**src/rtl/apb_pkg.sv**
```systemverilog
// rtl/apb_pkg.sv - shared APB types and protection-attribute constants
//
// Purpose: common definitions for blocks on the APB segment.
// Contents:
//   prot_t       - 3-bit APB protection attribute (pprot)
//   PROT_DEFAULT - normal, secure, data access
//   PROT_PRIV    - privileged, secure, data access
package apb_pkg;

  typedef logic [2:0] prot_t;

  localparam prot_t PROT_DEFAULT = 3'b000;
  localparam prot_t PROT_PRIV    = 3'b001;

endpackage : apb_pkg

```
**src/rtl/apb_req_master.sv**
```systemverilog
// rtl/apb_req_master.sv - valid/ready request channel to single APB transfers with wait-state timeout
//
// Purpose: initiator end of the APB segment. Accepts one request at a time,
// runs it as an APB SETUP/ACCESS transfer, and returns the completion on a
// valid/ready response channel. A bounded ACCESS wait counter terminates
// transfers to a hung or absent slave.
// Ports:
//   clk_i, rst_ni                    clock, asynchronous active-low reset
//   req_valid_i / req_ready_o        request handshake
//   req_addr_i, req_write_i, req_wdata_i, req_strb_i, req_prot_i
//                                    request fields
//   rsp_valid_o / rsp_ready_i        response handshake
//   rsp_rdata_o, rsp_err_o, rsp_timeout_o
//                                    response fields
//   paddr_o, pprot_o, pwrite_o, pwdata_o, pstrb_o, psel_o, penable_o
//                                    APB request side
//   pready_i, prdata_i, pslverr_i    APB completion side
module apb_req_master
  import apb_pkg::*;
#(
  parameter int ADDR_WIDTH     = 32,
  parameter int DATA_WIDTH     = 32,
  parameter int TIMEOUT_CYCLES = 256,
  parameter int STRB_WIDTH     = DATA_WIDTH / 8
) (
  input  logic                  clk_i,
  input  logic                  rst_ni,

  input  logic                  req_valid_i,
  output logic                  req_ready_o,
  input  logic [ADDR_WIDTH-1:0] req_addr_i,
  input  logic                  req_write_i,
  input  logic [DATA_WIDTH-1:0] req_wdata_i,
  input  logic [STRB_WIDTH-1:0] req_strb_i,
  input  logic [2:0]            req_prot_i,

  output logic                  rsp_valid_o,
  input  logic                  rsp_ready_i,
  output logic [DATA_WIDTH-1:0] rsp_rdata_o,
  output logic                  rsp_err_o,
  output logic                  rsp_timeout_o,

  output logic [ADDR_WIDTH-1:0] paddr_o,
  output logic [2:0]            pprot_o,
  output logic                  pwrite_o,
  output logic [DATA_WIDTH-1:0] pwdata_o,
  output logic [STRB_WIDTH-1:0] pstrb_o,
  output logic                  psel_o,
  output logic                  penable_o,
  input  logic                  pready_i,
  input  logic [DATA_WIDTH-1:0] prdata_i,
  input  logic                  pslverr_i
);

  localparam bit TIMEOUT_EN = (TIMEOUT_CYCLES > 0);
  localparam int WCNT_WIDTH = TIMEOUT_EN ? $clog2(TIMEOUT_CYCLES + 1) : 1;
  localparam logic [WCNT_WIDTH-1:0] WCNT_LAST =
    TIMEOUT_EN ? WCNT_WIDTH'(TIMEOUT_CYCLES - 1) : '0;

  typedef enum logic [1:0] {
    IDLE,
    SETUP,
    ACCESS,
    RESP
  } state_t;

  state_t state_q, state_d;

  // ready is registered so it reads 0 while reset is held and only rises
  // on the first clock in IDLE; it is 1 exactly when state_q is IDLE
  // after that first clock.
  logic ready_q;
  logic accept;
  logic timeout_hit;

  logic [WCNT_WIDTH-1:0] wcnt_q;

  logic [ADDR_WIDTH-1:0] paddr_q;
  prot_t                 pprot_q;
  logic                  pwrite_q;
  logic [DATA_WIDTH-1:0] pwdata_q;
  logic [STRB_WIDTH-1:0] pstrb_q;

  logic [DATA_WIDTH-1:0] rdata_q;
  logic                  err_q;
  logic                  timeout_q;

  assign accept = ready_q && req_valid_i;

  always_comb begin
    state_d     = state_q;
    timeout_hit = 1'b0;
    case (state_q)
      IDLE: begin
        if (accept) state_d = SETUP;
      end
      SETUP: begin
        state_d = ACCESS;
      end
      ACCESS: begin
        // pready wins over a coinciding timeout
        if (pready_i) begin
          state_d = RESP;
        end else if (TIMEOUT_EN && (wcnt_q == WCNT_LAST)) begin
          state_d     = RESP;
          timeout_hit = 1'b1;
        end
      end
      RESP: begin
        if (rsp_ready_i) state_d = IDLE;
      end
      default: state_d = IDLE;
    endcase
  end

  always_ff @(posedge clk_i or negedge rst_ni) begin
    if (!rst_ni) begin
      state_q <= IDLE;
      ready_q <= 1'b0;
    end else begin
      state_q <= state_d;
      ready_q <= (state_d == IDLE);
    end
  end

  // Request fields change only on acceptance and hold their value afterwards.
  always_ff @(posedge clk_i or negedge rst_ni) begin
    if (!rst_ni) begin
      paddr_q  <= '0;
      pprot_q  <= PROT_DEFAULT;
      pwrite_q <= 1'b0;
      pwdata_q <= '0;
      pstrb_q  <= '0;
    end else if (accept) begin
      paddr_q  <= req_addr_i;
      pprot_q  <= req_prot_i;
      pwrite_q <= req_write_i;
      pwdata_q <= req_wdata_i;
      pstrb_q  <= req_write_i ? req_strb_i : '0;
    end
  end

  // Wait counter: cleared in SETUP so it reads 0 in the first ACCESS cycle,
  // then counts ACCESS cycles without pready and saturates.
  always_ff @(posedge clk_i or negedge rst_ni) begin
    if (!rst_ni) begin
      wcnt_q <= '0;
    end else if (state_q == SETUP) begin
      wcnt_q <= '0;
    end else if ((state_q == ACCESS) && !pready_i && (wcnt_q != '1)) begin
      wcnt_q <= wcnt_q + 1'b1;
    end
  end

  // Completion capture happens only in ACCESS, so the APB completion inputs
  // are ignored in every other state.
  always_ff @(posedge clk_i or negedge rst_ni) begin
    if (!rst_ni) begin
      rdata_q   <= '0;
      err_q     <= 1'b0;
      timeout_q <= 1'b0;
    end else if (state_q == ACCESS) begin
      if (pready_i) begin
        rdata_q   <= pwrite_q ? '0 : prdata_i;
        err_q     <= pslverr_i;
        timeout_q <= 1'b0;
      end else if (timeout_hit) begin
        rdata_q   <= '0;
        err_q     <= 1'b1;
        timeout_q <= 1'b1;
      end
    end
  end

  assign req_ready_o   = ready_q;
  assign psel_o        = (state_q == SETUP) || (state_q == ACCESS);
  assign penable_o     = (state_q == ACCESS);
  assign rsp_valid_o   = (state_q == RESP);
  assign rsp_rdata_o   = rdata_q;
  assign rsp_err_o     = err_q;
  assign rsp_timeout_o = timeout_q;
  assign paddr_o       = paddr_q;
  assign pprot_o       = pprot_q;
  assign pwrite_o      = pwrite_q;
  assign pwdata_o      = pwdata_q;
  assign pstrb_o       = pstrb_q;

endmodule : apb_req_master

```
**config.mk**
```make
export PLATFORM = ihp-sg13g2
export DESIGN_NAME = apb_req_master
export DESIGN_NICKNAME = d
export VERILOG_FILES = /design/src/rtl/apb_pkg.sv /design/src/rtl/apb_req_master.sv
export SDC_FILE = /design/constraint.sdc
export NUM_CORES = 1
export LEC_CHECK = 0
export ABC_AREA = 1
export BUFFER_PORTS_ARGS = -buffer_cell sg13g2_buf_2
export CORE_ASPECT_RATIO = 0.6
export CORE_UTILIZATION = 34
export CTS_CLUSTER_SIZE = 6
export DETAILED_ROUTE_END_ITERATION = 10
export MAX_ROUTING_LAYER = Metal4
export PLACE_DENSITY = 0.68
export SLEW_MARGIN = 20
export SYNTH_ARGS = -nofsm -noshare
export SYNTH_HDL_FRONTEND = slang
export SYNTH_SLANG_ARGS = --single-unit
```
**constraint.sdc**
```tcl
create_clock -name clk_i -period 1.5 [get_ports clk_i]
set_input_delay 0.15 -clock clk_i [delete_from_list [all_inputs] [get_ports clk_i]]
set_output_delay 0.15 -clock clk_i [all_outputs]
set_load 0.01 [all_outputs]
```
; Yosys cells after proc, flatten, opt, wreduce, memory -nomap -nowiden
; Cells that the tools add are included.
[totals]
reg_bits = 118
input_bits = 110
output_inout_bits = 110
elab_cells = 44
[classes]
n_addsub = 1
eq_ne = 5
muxes = 17
n_reduce_logical = 10
[op_table]
columns = operator, n
row1 = 32-bit two-way mux, 3
row2 = 9-bit two-way mux, 2
row3 = "9-bit by 1-bit adder with 9-bit output, second input constant", 1
row4 = "9-bit by 8-bit equality test with 1-bit output, second input constant", 1
row5 = "9-bit != test, second input constant", 1
row6 = 2-bit two-way mux, 4
row7 = 2-bit case mux with 4 select lines, 1
row8 = 1-bit two-way mux, 6
row9 = "2-bit equality test, second input constant", 2
row10 = 2-bit logical NOT, 2
row11 = 4-bit two-way mux, 1
row12 = 2-bit nonzero test, 2
row13 = 1-bit logical AND, 3
row14 = "2-bit by 1-bit equality test with 1-bit output, second input constant", 1
row15 = 2-bit AND reduction, 1
row16 = 1-bit logical NOT, 1
row17 = 1-bit logical OR, 1

; Logic depth before layout (Yosys ltp)
; Gate-level depths: netlist of the first run.
[depth]
depth_word = 6
ltp_mapped = 9
mapped_depth_nobuf = 8

; Worst setup path before layout of the first run
; No wires, ideal clock.
[synth_path]
path_type = register to register
from = register wcnt_q[0]
to = register rdata_q[23] (netlist: rsp_rdata_o[23])
setup_ps = 120
t_arrival_ps = 1027
t_required_ps = 1380
slack_ps = 353
path_stages_with_launch = 10
n_path_buf = 2
synth_period_minus_slack_ps = 1147
path_cell_list = dfrbpq_1 nand2_2 nor3_2 nand4_1 nor2_1 nand3_1 buf_4 buf_8 nand3_1 nand2_1
[synth_between]
elab_chain_len = 6
[synth_lines]
columns = item, line_no
row1 = from (decl), apb_req_master.sv:76  ; logic [WCNT_WIDTH-1:0] wcnt_q;
row2 = from (signal assigned), apb_req_master.sv:151  ; wcnt_q <= wcnt_q + 1'b1;
row3 = 9-bit by 8-bit equality test with 1-bit output, apb_req_master.sv:104  ; end else if (TIMEOUT_EN && (wcnt_q == WCNT_LAST)) begin
row4 = 1-bit two-way mux, apb_req_master.sv:104
row5 = 1-bit two-way mux, apb_req_master.sv:102  ; if (pready_i) begin
row6 = 1-bit two-way mux, apb_req_master.sv:93  ; case (state_q)
row7 = 2-bit nonzero test (no source line), -
row8 = 2-bit AND reduction (no source line), -
row9 = to (signal assigned), apb_req_master.sv:164  ; rdata_q <= pwrite_q ? '0 : prdata_i;
row10 = to (decl), apb_req_master.sv:84  ; logic [DATA_WIDTH-1:0] rdata_q;
; Every way passes these cells.
; A chain may end at the register's enable or synchronous reset.

; Worst setup path in the final report of the first run
[layout_path]
from = register state_q[1]
to = output port penable_o
[layout_between]
elab_chain_len = 1
[layout_lines]
columns = item, line_no
row1 = from (decl), apb_req_master.sv:67  ; state_t state_q, state_d;
row2 = from (signal assigned), apb_req_master.sv:121  ; state_q <= state_d;
row3 = 2-bit equality test, apb_req_master.sv:177  ; assign penable_o = (state_q == ACCESS);
row4 = to (decl), apb_req_master.sv:49  ; output logic penable_o,
; Every way passes these cells.

==> metrics.txt, run 1 <==
die area=between 0.03 and 0.04 sq mm; most common cell after layout, fill and taps aside=buf_2; most frequent CP cell=buf_2; Netlist Area Pre-Place=0.00891 sq mm; TritonCTS clock tree=done; Placement Cell Area=0.0112 sq mm; gr usage total=11.4%; Tmin final=1.41 ns; DPL Wire Length=18.1 mm; Routed Wire Length=25.1 mm; initial antenna violation count=0; busiest grt layer=Metal2; row count=32; DR iter-0 viols=about 220; first-pass GRT wire length=37.2 mm; CTS max path bufs=3; crit-path cells=inv_1 > nor2_1 > buf_2 > buf_2 > buf_2 > buf_2; gr ovfl total=0; Slew @ Worst Pin=0.235 ns; Area Overhead vs Synth=62.1%; io pins=220; DIE WIDTH=244 microns; critical path's top delay family=buffers and inverters; Slowest cell on crit path=dfrbpq_1; DRC viols=0; routing usage on Metal3=12.3%; core area=0.0252 sq mm; slowest cell delay on critical path=0.19 ns; clock-pin slew on the worst setup and hold paths=0.02 ns; Peak Freq=709 MHz; Syn Area/Cell=~22 sq um; Clock Root Buffer=buf_8; Detail Route Antenna Nets=0; initial core utilization=35.3%; TritonCTS Sinks=118; setup slack at placement=0.0904 ns; Crit Path Max Fanout=8; Pre-Repair DR Iteration Count=6; most frequent cells in the layout=228 x buf_2, 118 x dfrbpq_1, 102 x dlygate4sd3_1, 67 x mux2_1, 62 x buf_1; cells after synthesis=399; GRT Metal2 Usage=21.8%; P per Cell Area=just over 1000 mW/mm^2; skew final=0.0178 ns; Setup WS post-layout=0.0894 ns; Ant. Diodes=0; synth unique cells=21; TAP cells=0; post-synthesis sequential area ratio=approximately 65%; Finished Cell Area=0.0144 sq mm; Hold Crit Class=input pin to register; final hold vios=0; Non-Filler Instances=roughly 830; failing checks=fanout limit; Setup crit start kind=register; CP required=1.35 ns; WL/cell=30.5 microns; Worst slew margin=90.6%; Final Util=57.3%; Synth Net Count=509; RePlAce Congestion=roughly 0.64; Metal4 Use GR=0.0111%; Layout Nets=~930; max-fanout violation count=1; Final Setup Violations=0; largest net degree at the start of global routing=17; Yosys Warn Count=1; crit path DAT=1.26 ns; share of post-route cells with drive strength above 1=34.4%; filler instances=1250; Die Y=160 microns; outcome=complete, but fails checks; Max Cap Viol=0; vias per std cell=5.69; H-Tree Level Count=5; routed vias=4693; buffer and inverter count on the worst path=5; VDD IR-drop max=~13000 uV; Crit Path Category=register to output port; Leak Pwr=821 nW; vias in the first global route=4917; FF+latch count, synth=118; crit share post-route=a little over nine tenths; PortBufs=roughly 220; Inst Count DP=660; CP Capture Type=output port; Slew Viols, Final=0; r2r setup slk=0.11 ns; Inserted Clock Buffers=slightly below 50; Sum Neg Setup Slack=0 ns; Clock Latency Late Sink=0.37 ns
kinds of logic after synthesis:
group | count (synthesis) | share of synthesized area (%)
AOI/OAI and AO/OA | 7 | 0.753
DFF | 118 | 64.9
and+or+nand+nor | 157 | 15.7
muxes | 67 | 13.7
buffers and inverters | 43 | 3.83
xor gates and xnor gates | 7 | 1.14
sequential cells by signal, indices dropped and copies added, names as in the netlist:
name,cells
wcnt_q,9
state_q,2
pprot_o,3
pstrb_o,4
rsp_err_o,1
paddr_o,32
rsp_timeout_o,1
pwdata_o,32
req_ready_o,1
pwrite_o,1
rsp_rdata_o,32
power breakdown:
part	internal [W]	switching, W
Clock	0.00317	0.00124
Sequential	0.00615	0.000533
Combinational	0.00176	0.00165
Total	0.0111	0.00342
area by class of cell:
| cell class | count | area (sq um) | area share [%] |
|---|---|---|---|
| sequential | 118 | 5780 | 40.1 |
| timing repair buffer | 395 | 4230 | 29.3 |
| multi-input combinational | 238 | 2780 | 19.3 |
| clock inverter | 10 | 54.4 | 0.377 |
| clock buffer | 49 | 1500 | 10.4 |
| inverter | 15 | 81.6 | 0.566 |
metrics by stage:
| step | power, W | hold slack (ns) |
|---|---|---|
| floorplan | 0.00812 | 0.247 |
| global placement | 0.00980 | 0.281 |
| detailed placement | 0.00989 | 0.286 |
| CTS | 0.0145 | 0.00128 |
| global route | 0.0151 | 0.00848 |
| finish | 0.0145 | 0.0235 |
synth_stat cells:
cell type	n	area (sq um)
nor2_2	1	10.9
nand4_1	40	435
nor3_2	1	16.3
xnor2_1	5	72.6
nor3_1	2	18.1
o21ai_1	5	45.4
dfrbpq_1	118	5780
buf_8	3	70.8
inv_1	15	81.6
mux2_1	67	1220
nor2_1	6	43.5
nand2b_1	1	9.07
buf_1	24	174
nor2b_1	2	18.1
a22oi_1	2	21.7
buf_4	1	14.5
xor2_1	2	29.0
or2_1	1	9.07
nand3_1	46	417
nand2_1	55	399
nand2_2	2	21.8
metal layers:
layer / share of wire (%) / wire (microns)
Metal5: 0 / 0
Metal4: 2.1 / 526
Metal3: 41 / 10200
Metal2: 57 / 14400
path summary, 6_finish.rpt:
check,from,endpoint,depth (start not counted)
max,state_q[1]$_DFF_PN0_,penable_o,6
min,req_addr_i[25],paddr_o[25]$_DFFE_PN0P_,2
max reg2reg,wcnt_q[0]$_DFFE_PN0P_,rsp_rdata_o[4]$_DFFE_PN0P_,9
min reg2reg,rsp_rdata_o[1]$_DFFE_PN0P_,rsp_rdata_o[1]$_DFFE_PN0P_,2
max in group asynchronous,rst_ni,rsp_rdata_o[3]$_DFFE_PN0P_,3
min in group asynchronous,rst_ni,paddr_o[20]$_DFFE_PN0P_,2
timing repair:
| item | in CTS | in global routing |
|---|---|---|
| setup endpoints to repair | 1 | 23 |
| hold buffers | 102 | 0 |
| pin swaps | 0 | 4 |
| resized for setup | 2 | 3 |
| hold endpoints to repair | 102 | 0 |
| setup buffers | 0 | 4 |
Note: power is estimated with default switching activity, not from simulation.
==> run 2: changes to the inputs <==
BUFFER_PORTS_ARGS = default   (was -buffer_cell sg13g2_buf_2)
CORE_UTILIZATION = 59   (was 34)
DONT_BUFFER_PORTS = 1   (was default)
PLACE_DENSITY = 0.87   (was 0.68)
==> run 2 against run 1 <==
  * The flow finishes with violations (hold timing, fanout limit)
  * Maximum frequency down 5.2%
  * Hold slack got worse by 0.11 ns
  * Final cell count is 28% lower
  * Via count is 11% lower
  * Critical path depth rose by 2
  * Clock skew decreased by 0.0097 ns
  * Global-route usage is 4.8 points higher
  * First-iteration DRC count rose by 88%
  * Routed wire length decreased by 2.6%
  * Critical path type is now input pin to register
  * Largest cell class unchanged
  * Largest power group unchanged
==> metrics.txt, run 2 (synthesized netlist as in run 1, its figures left out) <==
outcome=complete, but fails checks (unchanged); failing checks=hold timing, fanout limit (was fanout limit); vias per std cell=6.97 (was 5.69); sequential cell area=0.00578 sq mm (unchanged); core area=0.0143 sq mm (was 0.0252 sq mm); row count=24 (was 32); Sum Neg Setup Slack=0 ns (unchanged); die area=0.0252 sq mm (was 0.0391 sq mm); DR iter-0 viols=409 (was 218); Max Cap Viol=0 (unchanged); P per Cell Area=1100 mW/mm^2 (was 1010 mW/mm^2); crit share post-route=99.2% (was 94.0%); final hold vios=68 (was 0); gr ovfl total=0 (unchanged); Slew Viols, Final=0 (unchanged); skew final=0.00804 ns (was 0.0178 ns); PortBufs=0 (was 219); slowest cell delay on critical path=0.40 ns (was 0.19 ns); Hold Crit Class=input pin to async pin (was input pin to register); Non-Filler Instances=597 (was 825); initial core utilization=62.2% (was 35.3%); Peak Freq=672 MHz (was 709 MHz); CP required=1.73 ns (was 1.35 ns); max-fanout violation count=1 (unchanged); Leak Pwr=272 nW (was 821 nW); most frequent CP cell=buf_1 (was buf_2); Final Setup Violations=0 (unchanged); busiest grt layer=Metal2 (unchanged); Layout Nets=699 (was 927); Setup crit start kind=input pin (was register); DPL Wire Length=13.9 mm (was 18.1 mm); most common cell after layout, fill and taps aside=dfrbpq_1 (was buf_2); Inserted Clock Buffers=49 (unchanged); Crit Path Max Fanout=8 (unchanged); Slowest cell on crit path=dlygate4sd3_1 (was dfrbpq_1); io pins=220 (unchanged); TritonCTS clock tree=done (unchanged); Pre-Repair DR Iteration Count=4 (was 6); Tmin final=1.49 ns (was 1.41 ns); share of post-route cells with drive strength above 1=10.6% (was 34.4%); Metal4 Use GR=0.155% (was 0.0111%); crit path DAT=1.72 ns (was 1.26 ns); Ant. Diodes=0 (unchanged); gr usage total=16.2% (was 11.4%); GRT Metal2 Usage=30.6% (was 21.8%); initial antenna violation count=0 (unchanged); CTS max path bufs=3 (unchanged); Routed Wire Length=24.5 mm (was 25.1 mm); TritonCTS Sinks=118 (unchanged); routing usage on Metal3=17.5% (was 12.3%); VDD IR-drop max=14600 uV (was 12900 uV); CP Capture Type=register (was output port); Area Overhead vs Synth=40.1% (was 62.1%); first-pass GRT wire length=33.2 mm (was 37.2 mm); DIE WIDTH=194 microns (was 244 microns); H-Tree Level Count=5 (unchanged); Inst Count DP=414 (was 660); Clock Root Buffer=buf_8 (unchanged); DRC viols=0 (unchanged); Clock Latency Late Sink=0.36 ns (was 0.37 ns); WL/cell=41.0 microns (was 30.5 microns); clock-pin slew on the worst setup and hold paths=0.02 ns (about the same); RePlAce Congestion=0.717 (was 0.644); routed vias=4164 (was 4693); crit-path cells=dlygate4sd3_1 > buf_1 > buf_1 > nand2_1 > buf_2 > buf_1 > nand3_1 > nand2_1 (was inv_1 > nor2_1 > buf_2 > buf_2 > buf_2 > buf_2); setup slack at placement=-0.0109 ns (was 0.0904 ns); largest net degree at the start of global routing=88 (was 17); Setup WS post-layout=0.0126 ns (was 0.0894 ns); Final Util=87.1% (was 57.3%); most frequent cells in the layout=118 x dfrbpq_1, 113 x dlygate4sd3_1, 67 x mux2_1, 54 x nand2_1 (was 228 x buf_2, 118 x dfrbpq_1, 102 x dlygate4sd3_1, 67 x mux2_1, 62 x buf_1); Crit Path Category=input pin to register (was register to output port); vias in the first global route=3989 (was 4917); Detail Route Antenna Nets=0 (unchanged); TAP cells=0 (unchanged); footprint of the multi-input gates=0.00279 sq mm (was 0.00278 sq mm); Hold Slack=-0.0853 ns (was 0.0235 ns); Worst slew margin=89.2% (was 90.6%); Slew @ Worst Pin=0.270 ns (was 0.235 ns); Die Y=130 microns (was 160 microns); filler instances=337 (was 1250)
[run 2: final timing paths]
path | to | from | slack, ns | depth (start not counted)
worst max-delay path | rsp_rdata_o[29]$_DFFE_PN0P_ | pready_i | 0.01 | 8
max in group asynchronous | rsp_rdata_o[9]$_DFFE_PN0P_ | rst_ni | 0.67 | 3
worst min-delay path | paddr_o[11]$_DFFE_PN0P_ | rst_ni | -0.09 | 0
worst max register to register | rsp_rdata_o[29]$_DFFE_PN0P_ | wcnt_q[0]$_DFFE_PN0P_ | 0.10 | 9
min in group clk_i | rsp_err_o$_DFFE_PN0P_ | pslverr_i | 0 | 3
worst min register to register | wcnt_q[3]$_DFFE_PN0P_ | wcnt_q[3]$_DFFE_PN0P_ | 0.29 | 2
[run 2: worst max-delay path: cells and delay by family]
family,cells,cell delay (ns)
buffers and inverters,5,1.19
and+or+nand+nor,3,0.37
[run 2: what timing repair did]
action | in CTS | in global routing
resized for setup | 0 | 4
setup buffers | 1 | 0
hold buffers | 101 | 12
endpoints found under the hold margin | 141 | 11
endpoints found under the setup margin | 1 | 28
pin swaps | 1 | 1
[run 2: cell type report]
type / count / area share [%]
repair buffers: 167 / 18.1
inverters: 15 / 0.655
flip-flops and latches: 118 / 46.3
multi-input cells: 238 / 22.4
clock inverters: 10 / 0.436
clock buffers: 49 / 12.1
[run 2: per-layer routing]
layer,wire [microns],share of wire (%),vias to the layer above
Metal1,-,-,1890
Metal2,13100,54,2076
Metal3,10100,41,198
Metal4,1270,5.2,0
Metal5,0,0,-
[run 2: power breakdown]
| group | switching (W) | internal, W |
|---|---|---|
| logic | 0.000978 | 0.00108 |
| clock network | 0.00127 | 0.00317 |
| registers | 0.00107 | 0.00616 |
[run 2: metrics by stage]
step                      area (sq um)  hold slack [ns]  power (W)
after floorplan                   8910            0.247    0.00812
after global placement            8980            0.247    0.00871
after detailed placement          8980            0.266    0.00884
after CTS                        12200          -0.0648     0.0135
after global routing             12500          0.00238     0.0142
final                            12500          -0.0853     0.0137
